<file path="src/rtl/uart_arb_pkg.sv">
// Shared definitions for the UART transmit arbiter: FSM encoding, grant
// sources, control characters and the default print FIFO depth.
package uart_arb_pkg;

  localparam int         PRINT_DEPTH_DEF = 4;
  localparam logic [7:0] CHAR_CR         = 8'h0D;
  localparam logic [7:0] CHAR_LF         = 8'h0A;

  typedef enum logic [1:0] {
    ST_IDLE      = 2'd0,
    ST_LOAD      = 2'd1,
    ST_WAIT_DONE = 2'd2
  } arb_state_e;

  typedef enum logic {
    SRC_ECHO  = 1'b0,
    SRC_PRINT = 1'b1
  } src_e;

endpackage

</file>
<file path="src/rtl/tx_byte_fifo.sv">
// Byte FIFO for the print channel. A push while full is accepted only when a
// pop happens in the same cycle.
module tx_byte_fifo
  import uart_arb_pkg::*;
#(
  parameter int DEPTH = PRINT_DEPTH_DEF
) (
  input  logic       clk_in,
  input  logic       rst_n,
  input  logic       push_i,
  input  logic [7:0] data_i,
  input  logic       pop_i,
  output logic [7:0] data_o,
  output logic       full_o,
  output logic       empty_o,
  output logic [4:0] count_o
);

  localparam int AW = (DEPTH > 1) ? $clog2(DEPTH) : 1;

  logic [7:0]    mem_q [DEPTH];
  logic [AW-1:0] wr_ptr_q, rd_ptr_q;
  logic [4:0]    count_q;
  logic          do_push, do_pop;

  assign full_o  = (count_q == 5'(DEPTH));
  assign empty_o = (count_q == 5'd0);
  assign do_pop  = pop_i && !empty_o;
  assign do_push = push_i && (!full_o || do_pop);
  assign data_o  = mem_q[rd_ptr_q];
  assign count_o = count_q;

  // Depth is a power of two, so the pointers simply wrap.
  always_ff @(posedge clk_in or negedge rst_n) begin
    if (!rst_n) begin
      wr_ptr_q <= '0;
      rd_ptr_q <= '0;
      count_q  <= 5'd0;
    end else begin
      if (do_push) wr_ptr_q <= wr_ptr_q + 1'b1;
      if (do_pop)  rd_ptr_q <= rd_ptr_q + 1'b1;
      case ({do_push, do_pop})
        2'b10:   count_q <= count_q + 5'd1;
        2'b01:   count_q <= count_q - 5'd1;
        default: count_q <= count_q;
      endcase
    end
  end

  always_ff @(posedge clk_in) begin
    if (do_push) mem_q[wr_ptr_q] <= data_i;
  end

endmodule

</file>
<file path="src/rtl/uart_tx_arbiter.sv">
// Shares one uart_tx between the RX echo path and the accelerator print port,
// inserting an LF after every echoed CR.
module uart_tx_arbiter
  import uart_arb_pkg::*;
#(
  parameter int PRINT_DEPTH = PRINT_DEPTH_DEF
) (
  input  logic       clk_in,
  input  logic       rst,
  input  logic [7:0] echo_byte,
  input  logic       echo_valid,
  input  logic [7:0] print_byte,
  input  logic       print_valid,
  output logic [7:0] tx_byte,
  output logic       tx_wr,
  input  logic       tx_active,
  input  logic       tx_done,
  output logic       busy,
  output logic [4:0] print_count,
  output logic       echo_overflow,
  output logic       print_overflow
);

  logic [1:0]  rst_sync_q;
  logic        rst_n;
  arb_state_e  state_q, state_d;
  logic [7:0]  tx_byte_q, tx_byte_d;
  logic        echo_full_q;
  logic [7:0]  echo_data_q;
  logic        lf_pending_q, lf_ready_q;
  src_e        last_grant_q;
  logic        echo_ovf_q, print_ovf_q;
  logic        pop_echo, pop_print, grant_lf, echo_accept;
  logic [7:0]  fifo_data;
  logic        fifo_full, fifo_empty;

  // Reset asserts asynchronously and releases two clk_in edges later.
  always_ff @(posedge clk_in or negedge rst) begin
    if (!rst) rst_sync_q <= 2'b00;
    else      rst_sync_q <= {rst_sync_q[0], 1'b1};
  end
  assign rst_n = rst_sync_q[1];

  tx_byte_fifo #(.DEPTH(PRINT_DEPTH)) u_print_fifo (
    .clk_in  (clk_in),
    .rst_n   (rst_n),
    .push_i  (print_valid),
    .data_i  (print_byte),
    .pop_i   (pop_print),
    .data_o  (fifo_data),
    .full_o  (fifo_full),
    .empty_o (fifo_empty),
    .count_o (print_count)
  );

  always_comb begin
    state_d   = state_q;
    tx_byte_d = tx_byte_q;
    pop_echo  = 1'b0;
    pop_print = 1'b0;
    grant_lf  = 1'b0;
    case (state_q)
      ST_IDLE: begin
        if (!tx_active && (lf_ready_q || echo_full_q || !fifo_empty)) begin
          state_d = ST_LOAD;
          if (lf_ready_q) begin
            grant_lf  = 1'b1;
            tx_byte_d = CHAR_LF;
          end else if (echo_full_q && (fifo_empty || last_grant_q == SRC_PRINT)) begin
            pop_echo  = 1'b1;
            tx_byte_d = echo_data_q;
          end else begin
            pop_print = 1'b1;
            tx_byte_d = fifo_data;
          end
        end
      end
      ST_LOAD:      state_d = ST_WAIT_DONE;
      ST_WAIT_DONE: if (tx_done) state_d = ST_IDLE;
      default:      state_d = ST_IDLE;
    endcase
  end

  always_ff @(posedge clk_in or negedge rst_n) begin
    if (!rst_n) begin
      state_q   <= ST_IDLE;
      tx_byte_q <= 8'h00;
    end else begin
      state_q   <= state_d;
      tx_byte_q <= tx_byte_d;
    end
  end

  assign echo_accept = echo_valid && !echo_full_q;

  // The LF becomes requestable only once its CR has left the echo slot, and
  // since the FSM waits for tx_done before rearbitrating it follows that CR.
  always_ff @(posedge clk_in or negedge rst_n) begin
    if (!rst_n) begin
      echo_full_q  <= 1'b0;
      echo_data_q  <= 8'h00;
      lf_pending_q <= 1'b0;
      lf_ready_q   <= 1'b0;
      last_grant_q <= SRC_PRINT;
      echo_ovf_q   <= 1'b0;
      print_ovf_q  <= 1'b0;
    end else begin
      if (pop_echo) echo_full_q <= 1'b0;
      if (echo_accept) begin
        echo_full_q <= 1'b1;
        echo_data_q <= echo_byte;
        if (echo_byte == CHAR_CR) lf_pending_q <= 1'b1;
      end
      if (pop_echo && lf_pending_q) begin
        lf_pending_q <= 1'b0;
        lf_ready_q   <= 1'b1;
      end
      if (grant_lf)  lf_ready_q   <= 1'b0;
      if (pop_echo)  last_grant_q <= SRC_ECHO;
      if (pop_print) last_grant_q <= SRC_PRINT;
      if (echo_valid && echo_full_q)                 echo_ovf_q  <= 1'b1;
      if (print_valid && fifo_full && !pop_print)    print_ovf_q <= 1'b1;
    end
  end

  assign tx_byte        = tx_byte_q;
  assign tx_wr          = (state_q == ST_LOAD);
  assign busy           = (state_q != ST_IDLE);
  assign echo_overflow  = echo_ovf_q;
  assign print_overflow = print_ovf_q;

endmodule

</file>
<file path="config.mk">
export PLATFORM = asap7
export DESIGN_NAME = uart_tx_arbiter
export DESIGN_NICKNAME = d
export VERILOG_FILES = /design/src/rtl/uart_arb_pkg.sv /design/src/rtl/tx_byte_fifo.sv /design/src/rtl/uart_tx_arbiter.sv
export SDC_FILE = /design/constraint.sdc
export NUM_CORES = 1
export LEC_CHECK = 0
export BUFFER_PORTS_ARGS = -buffer_cell BUFx2_ASAP7_75t_R
export CAP_MARGIN = 20
export CORE_ASPECT_RATIO = 0.7
export CORE_MARGIN = 0.75
export CORE_UTILIZATION = 53
export CORNER = TC
export DETAILED_ROUTE_END_ITERATION = 12
export PLACE_DENSITY = 0.78
export SLEW_MARGIN = 20
export SYNTH_ARGS = -nofsm -noshare
export SYNTH_HDL_FRONTEND = slang
export SYNTH_SLANG_ARGS = --single-unit
</file>
<file path="constraint.sdc">
# times in ps, capacitances in fF
create_clock -name clk_in -period 310 [get_ports clk_in]
set_input_delay 62 -clock clk_in [delete_from_list [all_inputs] [get_ports clk_in]]
set_output_delay 62 -clock clk_in [all_outputs]
set_load 10 [all_outputs]
</file>
==> results of run 1 <==
synthesized netlist by cell type:
library cell / instances / area (sq um)
OA21x2_ASAP7_75t_R: 48 / 4.899
AND2x2_ASAP7_75t_R: 5 / 0.4374
AO32x1_ASAP7_75t_R: 2 / 0.2333
AOI211x1_ASAP7_75t_R: 7 / 1.225
OR5x1_ASAP7_75t_R: 2 / 0.2333
AO21x1_ASAP7_75t_R: 22 / 1.925
FAx1_ASAP7_75t_R: 1 / 0.2041
OAI22x1_ASAP7_75t_R: 7 / 1.021
AND4x1_ASAP7_75t_R: 2 / 0.2041
BUFx6f_ASAP7_75t_R: 5 / 0.7290
OAI21x1_ASAP7_75t_R: 3 / 0.3499
OR4x2_ASAP7_75t_R: 1 / 0.1166
NAND2x1_ASAP7_75t_R: 59 / 5.161
AOI21x1_ASAP7_75t_R: 1 / 0.1166
BUFx3_ASAP7_75t_R: 6 / 0.5249
DFFHQNx1_ASAP7_75t_R: 32 / 9.331
NOR2x1_ASAP7_75t_R: 11 / 0.9623
XNOR2x2_ASAP7_75t_R: 7 / 1.123
OA211x2_ASAP7_75t_R: 10 / 1.166
OR3x1_ASAP7_75t_R: 7 / 0.6124
BUFx2_ASAP7_75t_R: 7 / 0.5103
DFFASRHQNx1_ASAP7_75t_R: 35 / 13.27
TIEHIx1_ASAP7_75t_R: 1 / 0.04374
AND5x1_ASAP7_75t_R: 1 / 0.1166
INVx1_ASAP7_75t_R: 44 / 1.925
AND3x1_ASAP7_75t_R: 3 / 0.2624
report_power, final:
part | internal (uW) | leakage [uW] | switching [uW]
Sequential | 450 | 0.0136 | 92.8
Clock | 108 | 0.00249 | 92.9
Combinational | 352 | 0.0236 | 410
flip-flops by register name (all words and copies together) (netlist names):
signal / flops
echo_data_q: 8
echo_full_q: 1
echo_overflow: 1
last_grant_q: 1
lf_pending_q: 1
lf_ready_q: 1
print_overflow: 1
rst_sync_q: 2
state_q: 2
tx_byte: 8
u_print_fifo.count_o: 5
u_print_fifo.mem_q: 32
u_print_fifo.rd_ptr_q: 2
u_print_fifo.wr_ptr_q: 2
through the flow:
| stage | std cells | TNS [ps] | hold WS, ps |
|---|---|---|---|
| after floorplan | 364 | -33.24 | 40.84 |
| after global placement | 458 | 0 | 47.44 |
| after detailed placement | 458 | 0 | 48.53 |
| after CTS | 476 | 0 | 14.48 |
| after global routing | 479 | -0.5675 | 13.09 |
| final | 479 | 0 | 16.17 |
worst max path at each step:
stage,from,end,slack [ps],cells after the start
after floorplan,state_q[1],u_print_fifo.count_o[2],-18,9
after global placement,u_print_fifo.count_o[1],u_print_fifo.count_o[2],16,8
after detailed placement,u_print_fifo.count_o[2],u_print_fifo.count_o[2],10,8
after CTS,u_print_fifo.count_o[1],u_print_fifo.count_o[2],4,8
after global routing,u_print_fifo.count_o[0],u_print_fifo.count_o[2],-0.3,8
final,u_print_fifo.count_o[2],u_print_fifo.count_o[4],6,7
routing by layer:
metal / vias to the layer above / wire, um
M4: 33 / 74
M6: 0 / 0
M5: 0 / 26
M3: 167 / 368
M1: 1220 / -
M2: 1697 / 317
M7: - / 0
cell type report:
class,count,area [sq um],area share (%)
Sequential cell,67,22.60,40.85
Clock inverter,4,0.2624,0.4744
Timing Repair Buffer,61,4.986,9.014
Multi-Input combinational cell,199,20.66,37.35
Tap cell,56,1.633,2.952
Tie cell,36,1.575,2.847
Clock buffer,12,1.677,3.031
Inverter,44,1.925,3.479
repair_timing:
action	CTS	global route
endpoints found under the hold margin	2	0
hold buffers	2	0
setup buffers	0	3
resized for setup	0	3
setup endpoints to repair	0	4
cell families after synthesis:
logic type | count (synthesis) | synth area share [%]
AOI/OAI and AO/OA | 100 | 23.42
xor gates and xnor gates | 7 | 2.404
adders and majority gates | 1 | 0.4371
buffers and inverters | 62 | 7.899
DFF | 67 | 48.39
other | 1 | 0.09366
and+or+nand+nor | 91 | 17.36
worst max-delay path, delay by kind of cell (launching register included):
| kind | cells | cell delay [ps] |
|---|---|---|
| AND/OR/NAND/NOR | 4 | 129 |
| flip-flops | 1 | 68 |
| AO/OA/AOI/OAI | 1 | 32 |
| XOR/XNOR | 1 | 29 |
| adder cells (fa/ha/maj) | 1 | 28 |
==> results.md, run 1 <==
Status:
- The flow ran to the end, and the final reports show no timing, DRC or antenna violations.

Setup path:
- By startpoint and endpoint, the worst setup path is classified as reg -> reg.
- The kind of capture point of the worst setup path is a flop.
- Counting cells, the worst reg-to-reg path comes to 7.
- The maximum fanout along the worst path is 4.
- The required time of the worst setup path is 356 ps.
- The reg-to-reg critical path endpoint is u_print_fifo.count_o[4].
- For this run, the slowest stage of the critical path takes 68 ps.
- The launch instance of the worst register-to-register path is u_print_fifo.count_o[2].
- The setup slack on the worst flop-to-flop path is 6 ps.
- The critical path arrival is 350 ps.
- The slowest library cell on the worst path is DFFASRHQNx1_ASAP7_75t_R.
- Traced cell by cell, the critical path runs through AND5x2 -> OR4x2 -> NOR2x2 -> FAx1 -> AND3x1 -> AO32x1 -> XNOR2x2.
- The startpoint type of the worst setup path is a flop.

Clocking:
- The CTS H-tree depth is 3.
- The TritonCTS clock tree is done.
- The root buffer cell is BUFx4_ASAP7_75t_R.
- The clock insertion delay at the later pin of the skew report is 63 ps.
- The clock buffer count from CTS is 9.
- Clock-pin slew was measured on the worst setup and hold paths at 23 ps.
- The clock passes through at most 2 buffers.
- For this design, the sink count on the clock tree is 67.

Synth:
- The number of library cell types mapped by synthesis is 26.
- The sequential share of the synthesized area is 48.39%.
- Summing every instance area after synthesis gives 46.70 sq um.
- The yosys synthesis warning count is 1.
- The number of standard cells after synthesis is 329.
- Synthesis inferred 67 register bits.
- In this run the mean area of a mapped cell was 0.1419 sq um.

Pwr:
- The worst-case IR drop observed on VDD is 12.09 mV.
- The post-layout total power is 1505 uW.
- Summed over all cells, the static leakage comes to 0.03974 uW.
- The ratio of total power to cell area is 27210 nW/um^2.

STA:
- Across all setup checks in the final design, the least slack found is 5.785 ps.
- The hold violation count in the final report was 0.
- The final number of max-transition violations was 0.
- Headroom to the max-slew limit came out at 66.61%.
- The transition time of the tightest slew-check pin is 106.9 ps.
- The worst path uses 98.13% of the clock period.
- Setup violations remaining at the end of the flow were counted as 0.
- The final worst clock skew is 4.469 ps.
- The minimum clock period is 304.2 ps.
- The highest attainable clock frequency is 3287 MHz.

Hold path:
- In this run the worst hold path is classified as in -> async.

Final layout:
- The most common cell after layout, fill and taps aside is NAND2x1_ASAP7_75t_R.
- The net count of the finished layout is 441.
- The number of diodes is 0.
- Summing all non-filler instances in the final layout gives an area of 55.32 sq um.
- In the final layout, the share of cells above drive strength 1 is 35.46%.
- The area added between synthesis and finish is 18.45%.
- Leaving out fill and tap cells, the most frequent cells in the layout are 58 x NAND2x1_ASAP7_75t_R, 48 x OA21x2_ASAP7_75t_R, 45 x INVx1_ASAP7_75t_R.
- The end-of-flow core utilization is 65.46%.
- The number of inserted filler cells in the final layout is 442.

Detailed routing:
- The number of DRC markers in iteration 0 is 67.
- Dividing the detail-routed wire length by the instance count gives 1.643 um.
- The via-per-instance ratio is 6.507.
- The remaining routing DRC violations is 0.
- The number of vias in the routed layout is 3117.
- The number of nets still failing antenna checks after routing is 0.
- Wires add up to 787 um.
- The pre-antenna-repair detailed-routing pass consisted of 3 iterations.

Floorplanning:
- 39 I/O pins were placed.
- The core region is 84.51 sq um.
- The die extent in y is 9.353 um.
- The count of standard-cell rows is 28.
- The floorplan die area is 119.0 sq um.
- In this run the horizontal extent of the chip is 12.72 um.
- The initial core utilization is 55.26%.

Global route:
- The M4 usage in global routing is 3.616%.
- Global routing used 8.607% of the available tracks across all layers.
- Global routing consumed, on the M2 layer, 19.72% of the routing resources.
- The first global-routing pass estimated 1285 um of wire.
- The global routing M3 resource utilization is 16.07%.
- The number of global-route vias before repair is 2839.
- The remaining global-route overflow is 0.
- The peak-usage layer in the global routing report is M2.
- The maximum number of pins on one net before global-route repair is 34.

Placement:
- Summed over all nets, the half-perimeter wirelength after detailed placement is 577.8 um.
- The minimum setup slack after placement is 9.919 ps.
- Once placement finished, the instance area stood at 52.74 sq um.
- The number of port buffers is 38.
- The placer's final routability congestion estimate is 0.5808.

Flow run:
- The number of maximum-capacitance violations is 0.
Power figures use the tool's default switching activity.
==> run 2: changes to the inputs <==
--- a/config.mk
+++ b/config.mk
@@ -12,7 +12,7 @@
 export CORE_UTILIZATION = 53
 export CORNER = TC
 export DETAILED_ROUTE_END_ITERATION = 12
-export PLACE_DENSITY = 0.78
+export PLACE_DENSITY = 0.77
 export SLEW_MARGIN = 20
 export SYNTH_ARGS = -nofsm -noshare
 export SYNTH_HDL_FRONTEND = slang
==> results.md, run 2 (synthesis gave the netlist of run 1 again) <==
Detailed routing:
- The number of vias in the routed layout is 3032 (-2.7%).
- The number of DRC markers in iteration 0 came to 45 (-33%).
- The number of optimization iterations in the first detailed-route pass is 4 (+1).
- The via-per-instance ratio is 6.343 (-2.5%).
- The number of nets still failing antenna checks after routing came to 0 (unchanged).
- The overall routed net length is 764 um (-2.9%).
- The M2 wire length is 320 um (+0.95%).
- The routed wirelength normalized by instance count is 1.598 um (-2.7%).
- The remaining routing DRC violations is 0 (unchanged).
- The routed length on M3 is 354 um (-3.8%).
- The detailed-routed wire length on M4 came to 67 um (-9.5%).

STA:
- The worst slew margin relative to its limit came to 64.29% (-2.3 points).
- The hold violation count in the final report was 0 (unchanged).
- The minimum clock period is 301.4 ps (-2.798 ps).
- The final worst clock skew came to 4.770 ps (+0.3018 ps).
- The summed negative setup slack over all endpoints was 0 ps (unchanged).
- Setup repair after global routing could not meet its margin everywhere.
- The highest attainable clock frequency is 3318 MHz (+0.93%).
- The worst setup margin is 8.584 ps (+2.798 ps).
- The transition time of the tightest slew-check pin is 114.3 ps (+7.421 ps).
- The number of failing setup endpoints in the final timing report came to 0 (unchanged).
- The final period utilization is 97.23% (-0.90 points).
- The final number of max-transition violations is 0 (unchanged).

Placement:
- The minimum setup slack after placement is 15.30 ps (+5.384 ps).
- The number of placed instances, taps included is 458 (unchanged).
- The sum of net half-perimeters after detailed placement is 558.6 um (-3.3%).
- The placer's final routability congestion estimate is 0.5692 (-2.0%).
- The number of port buffers was 38 (unchanged).
- The area after detailed placement was 52.68 sq um (-0.11%).

Setup path:
- The slowest library cell on the worst path is DFFASRHQNx1_ASAP7_75t_R.
- The required time of the worst setup path is 248 ps (-108 ps).
- The launch instance of the worst register-to-register path is u_print_fifo.count_o[4].
- The library cell appearing most often on the critical path is BUFx3_ASAP7_75t_R.
- The logic depth of the worst register-to-register path is 8 (+1).
- The maximum fanout along the worst path is 4 (unchanged).
- The worst setup path is captured at an output port.
- The startpoint of the worst setup timing path is u_print_fifo.count_o[0].
- The critical path arrival is 239 ps (-111 ps).
- The startpoint type of the worst setup path is a flop.
- Walking the worst path, the cells encountered are BUFx3 -> BUFx3 -> INVx1 -> BUFx2.
- The class of the most critical setup path is reg -> out.
- The reg-to-reg critical path endpoint is u_print_fifo.count_o[2].
- The longest individual stage delay on the worst path is 67 ps (about the same).
- The setup slack on the worst flop-to-flop path is 10 ps (+4 ps).

Global route:
- The overall routing resource usage is 8.491% (-0.12 points).
- The global-route wire length before repair is 1288 um (+0.23%).
- The remaining global-route overflow was 0 (unchanged).
- The maximum number of pins on one net before global-route repair is 34 (unchanged).
- The number of global-route vias before repair is 2835 (-0.14%).

Floorplanning:
- The initial core utilization came to 55.26% (unchanged).
- The placeable core area is 84.51 sq um (unchanged).
- The number of I/O pins came to 39 (unchanged).
- The count of standard-cell rows is 28 (unchanged).
- The overall die width is 12.72 um (unchanged).
- The floorplan die area was 119.0 sq um (unchanged).
- The die extent in y came to 9.353 um (unchanged).

Hold path:
- The worst min-delay path category is in -> async.

Final layout:
- The most common cell after layout, fill and taps aside is NAND2x1_ASAP7_75t_R.
- The final cell count without fillers is 478 (-0.21%).
- In the layout the commonest cells are 58 x NAND2x1_ASAP7_75t_R, 48 x OA21x2_ASAP7_75t_R, 44 x INVx1_ASAP7_75t_R.
- The number of flip-flops in the largest register is 32 (unchanged).
- The area added between synthesis and finish is 17.89%.
- The register containing the most flip-flops in the final layout is u_print_fifo.mem_q.
- The fraction of layout cells with a size suffix above 1 was 35.55% (+0.084 points).
- The summed area of non-filler cells in the final layout is 55.05 sq um (-0.47%).
- The number of diodes is 0 (unchanged).
- The number of nets in the layout came to 440 (-0.23%).

Clocking:
- The maximum count of clock buffers along a single path is 2 (unchanged).
- The clock insertion delay at the later pin of the skew report is 64 ps (about the same).
- CTS placed an instance of BUFx4_ASAP7_75t_R at the clock tree root.
- The TritonCTS clock tree is done.
- The clock-pin slew on the worst setup and hold paths is 24 ps (+2 ps).
- The clock buffer count from CTS is 9 (unchanged).
- The CTS H-tree depth is 3 (unchanged).
- The number of sinks on the clock net is 67 (unchanged).

Pwr:
- The maximum VDD drop is 11.23 mV (-7.2%).
- The static leakage is 0.03909 uW (-1.6%).
- The ratio of total power to cell area was 27100 nW/um^2 (-0.41%).
- The post-layout total power is 1492 uW (-0.88%).

Status:
- The run finished with clean final reports.

Flow run:
- The number of maximum-capacitance violations is 0 (unchanged).
-- run 2: cell count changes in the layout (fill, tap and decap cells not counted) --
cell	previous run	this run
INVx3_ASAP7_75t_R	3	4
BUFx4f_ASAP7_75t_R	3	1
INVx6_ASAP7_75t_R	0	1
BUFx10_ASAP7_75t_R	1	0
BUFx6f_ASAP7_75t_R	3	2
INVx1_ASAP7_75t_R	45	44
BUFx3_ASAP7_75t_R	16	18
-- run 2: worst max-delay path by stage --
stage / to
2_1_floorplan: u_print_fifo.count_o[2]
4_1_cts: u_print_fifo.count_o[2]
3_3_place_gp: u_print_fifo.count_o[2]
3_5_place_dp: u_print_fifo.count_o[2]
5_1_grt: u_print_fifo.count_o[2]
6_report: print_count[0]
-- run 2: metrics by stage --
| stage | util [%] | hold slack, ps |
|---|---|---|
| 6_report | 65.15 | 14.94 |
| 5_1_grt | 65.15 | 11.81 |
| 4_1_cts | 64.73 | 14.26 |
| 3_5_place_dp | 62.34 | 47.77 |
| 3_3_place_gp | 62.34 | 47.59 |
| 2_1_floorplan | - | 40.84 |
-- run 2: final cells by class --
| class | count | area (sq um) |
|---|---|---|
| fillers | 454 | 29.45 |
| multi-input cells | 199 | 20.66 |
| inverters | 44 | 1.925 |
| well taps | 56 | 1.633 |
| flip-flops and latches | 67 | 22.60 |
| repair buffers | 60 | 4.782 |
| clock inverters | 5 | 0.4082 |
| clock buffers | 11 | 1.473 |
| tie cells | 36 | 1.575 |
-- run 2: repair_timing --
action,CTS,global route
hold endpoints to repair,2,0
hold buffers,2,0
setup endpoints to repair,0,1
setup buffers,0,2
gates resized for setup,0,1
-- run 2: worst max-delay path, delay by kind of cell (launching register included) --
family,cells,cell delay (ps)
buffers and inverters,4,109
flip-flops,1,67
-- run 2: metal layers --
layer / global-route usage (%) / share of wire (%)
M6: 0 / 0
M4: 3.817 / 8.8
M7: 0 / 0
M5: 2.547 / 2.7
M2: 19.89 / 42
M3: 15.56 / 46
-- run 2: report_power, final --
group          total [uW]  switching (uW)  leakage, uW  internal [uW]
Clock                 197            99.2      0.00239           97.4
Sequential            543            92.9       0.0136            450
Combinational         753             403       0.0231            349
==> run 3: changes to the inputs <==
--- a/config.mk
+++ b/config.mk
@@ -8,7 +8,7 @@
 export BUFFER_PORTS_ARGS = -buffer_cell BUFx2_ASAP7_75t_R
 export CAP_MARGIN = 20
 export CORE_ASPECT_RATIO = 0.7
-export CORE_MARGIN = 0.75
+export CORE_MARGIN = 3
 export CORE_UTILIZATION = 53
 export CORNER = TC
 export DETAILED_ROUTE_END_ITERATION = 12
==> results.md, run 3 (synthesis gave the netlist of run 1 again) <==
STA:
- Setup repair after global routing could not meet its margin everywhere.
- The worst slew margin relative to its limit was 67.29% (+3.0 points).
- The final period utilization is 99.24% (+2.0 points).
- The minimum clock period is 307.6 ps (+6.213 ps).
- The summed negative setup slack over all endpoints is 0 ps (unchanged).
- The number of failing setup endpoints in the final timing report came to 0 (unchanged).
- The hold violation count in the final report was 0 (unchanged).
- The final worst clock skew is 4.501 ps (-0.2691 ps).
- The final number of max-transition violations came to 0 (unchanged).
- The worst slack on hold paths came to 14.81 ps (-0.1258 ps).
- The transition time of the tightest slew-check pin was 104.7 ps (-9.590 ps).
- The highest attainable clock frequency is 3251 MHz (-2.0%).

Pwr:
- The net switching power of the design is 599.7 uW (+0.77%).
- The fraction of power spent switching nets is 40.47% (+0.58 points).
- The ratio of total power to cell area came to 26860 nW/um^2 (-0.88%).
- The maximum VDD drop came to 14.44 mV (+29%).
- The cell internal power dissipation is 882.1 uW (-1.6%).
- The part of the power in registers is 36.5% (about the same).
- The clock group share of total power came to 11.6% (-1.6 points).
- The combinational power share is 51.9% (+1.5 points).
- The static leakage is 0.03936 uW (+0.68%).

Floorplanning:
- The placeable core area is 84.51 sq um (unchanged).
- The number of I/O pins is 39 (unchanged).
- The floorplan die area was 238.5 sq um (+100%).
- The count of standard-cell rows was 28 (unchanged).
- The die extent in y is 13.85 um (+48%).
- The overall die width is 17.22 um (+35%).
- The initial core utilization came to 55.26% (unchanged).

Detailed routing:
- The number of vias in the routed layout came to 2998 (-1.1%).
- The routed wirelength normalized by instance count was 1.802 um (+13%).
- The number of DRC markers in iteration 0 was 91 (+100%).
- The number of optimization iterations in the first detailed-route pass came to 3 (-1).
- The number of nets still failing antenna checks after routing was 0 (unchanged).
- The via-per-instance ratio was 6.233 (-1.7%).
- The overall routed net length is 867 um (+13%).
- The remaining routing DRC violations is 0 (unchanged).

Setup path:
- The required time of the worst setup path came to 355 ps (+107 ps).
- The critical path arrival is 353 ps (+113 ps).
- The startpoint type of the worst setup path is a flop.
- The class of the most critical setup path is reg -> reg.
- The maximum fanout along the worst path was 4 (unchanged).
- The worst setup path is captured at a flop.

Placement:
- The number of port buffers is 38 (unchanged).
- The sum of net half-perimeters after detailed placement is 661.1 um (+18%).
- The placer's final routability congestion estimate came to 0.5493 (-3.5%).

Global route:
- The maximum number of pins on one net before global-route repair is 34 (unchanged).
- The global-route wire length before repair is 1411 um (+9.5%).
- The remaining global-route overflow came to 0 (unchanged).
- The overall routing resource usage is 4.552% (-3.9 points).
- The number of global-route vias before repair is 2895 (+2.1%).

Clocking:
- The clock buffer count from CTS is 9 (unchanged).
- TritonCTS built the clock tree.
- The CTS H-tree depth is 3 (unchanged).
- The tree is rooted in a BUFx4_ASAP7_75t_R.
- The maximum count of clock buffers along a single path was 2 (unchanged).
- The clock insertion delay at the later pin of the skew report is 63 ps (about the same).
- The clock-pin slew on the worst setup and hold paths is 24 ps (about the same).
- The number of sinks on the clock net is 67 (unchanged).

Flow run:
- The number of maximum-capacitance violations is 0 (unchanged).

Final layout:
- Leaving out fill and tap cells, the most frequent cells in the layout are 58 x NAND2x1_ASAP7_75t_R, 48 x OA21x2_ASAP7_75t_R, 44 x INVx1_ASAP7_75t_R.
- The most common cell after layout, fill and taps aside is NAND2x1_ASAP7_75t_R.
- The number of diodes is 0 (unchanged).
- The fraction of layout cells with a size suffix above 1 is 36.00% (+0.45 points).
- The number of flip-flops in the largest register is 32 (unchanged).
- Compared with the post-synthesis result, the final layout area differs by 18.14%.
- The number of nets in the layout is 443 (+0.68%).
- The register containing the most flip-flops in the final layout is u_print_fifo.mem_q.

Hold path:
- The worst min-delay path category is in -> async.

Status:
- The run finished with clean final reports.
-- run 3: cell types whose count changed in the layout (fill, tap and decap cells not counted) --
cell	change
BUFx2_ASAP7_75t_R	+1
BUFx24_ASAP7_75t_R	-1
INVx5_ASAP7_75t_R	+2
INVx6_ASAP7_75t_R	-1
BUFx6f_ASAP7_75t_R	+2
BUFx3_ASAP7_75t_R	+1
BUFx4f_ASAP7_75t_R	-1
INVx4_ASAP7_75t_R	+2
BUFx8_ASAP7_75t_R	+1
INVx3_ASAP7_75t_R	-3
-- run 3: layout make-up --
type                       count  area [sq um]
fill                         446         29.34
clock inverter                 5        0.4520
tap                           56         1.633
sequential                    67         22.60
inverter                      44         1.925
tie                           36         1.575
timing repair buffer          63         5.161
multi-input combinational    199         20.66
clock buffer                  11         1.166
-- run 3: metal layers --
layer	global-route usage, %	vias to the layer above	routed length, um
M1	-	1224	-
M7	0	-	0
M3	7.818	134	382
M2	9.745	1594	337
M4	2.498	40	81
M6	0	0	0
M5	2.400	6	65
-- run 3: timing repair --
action / 4_1_cts / 5_1_grt
setup buffers: 0 / 4
hold buffers: 2 / 0
gates resized for setup: 0 / 1
setup endpoints to repair: 0 / 2
endpoints found under the hold margin: 2 / 0
-- run 3: path summary, 6_finish.rpt --
| path | start | endpoint | slack (ps) | cells after the start |
|---|---|---|---|---|
| hold reg to reg | rst_sync_q[0] | rst_sync_q[1] | 48 | 1 |
| max in group asynchronous | rst_sync_q[1] | last_grant_q | 157 | 2 |
| setup / recovery | u_print_fifo.count_o[3] | u_print_fifo.count_o[2] | 2 | 8 |
| hold / removal | rst | rst_sync_q[0] | 15 | 3 |
| min in group clk_in | echo_byte[7] | echo_data_q[7] | 20 | 2 |
| setup reg to reg | u_print_fifo.count_o[3] | u_print_fifo.count_o[2] | 2 | 8 |
-- run 3: worst max-delay path: stages, from the launching register on --
cell and delay (ps):
DFFASRHQNx1_ASAP7_75t_R 66, AND5x2_ASAP7_75t_R 39, OR4x2_ASAP7_75t_R 55, NOR2x2_ASAP7_75t_R 18
FAx1_ASAP7_75t_R 27, INVx1_ASAP7_75t_R 21, OR3x1_ASAP7_75t_R 20, OA21x2_ASAP7_75t_R 22
XNOR2x2_ASAP7_75t_R 22
-- run 3: metrics by stage --
| stage | instance area, sq um | worst slack [ps] | power, uW | util (%) | cells |
|---|---|---|---|---|---|
| global route | 55.17 | -5.859 | 1537 | 65.29 | 481 |
| floorplan | 48.35 | -17.59 | 1201 | - | 364 |
| CTS | 54.65 | 0.2393 | 1477 | 64.67 | 477 |
| detailed placement | 52.88 | 5.638 | 1309 | 62.58 | 459 |
| global placement | 52.88 | 13.07 | 1300 | 62.58 | 459 |
| finish | 55.17 | 2.370 | 1482 | 65.29 | 481 |
-- run 3: power groups by stage --
| stage | sequential, uW | combinational, uW | clock (uW) |
|---|---|---|---|
| 2_1_floorplan | 547 | 654 | 0 |
| 3_3_place_gp | 548 | 752 | 0 |
| 3_5_place_dp | 549 | 760 | 0 |
| 4_1_cts | 540 | 763 | 174 |
| 5_1_grt | 549 | 805 | 183 |
| 6_report | 541 | 769 | 172 |
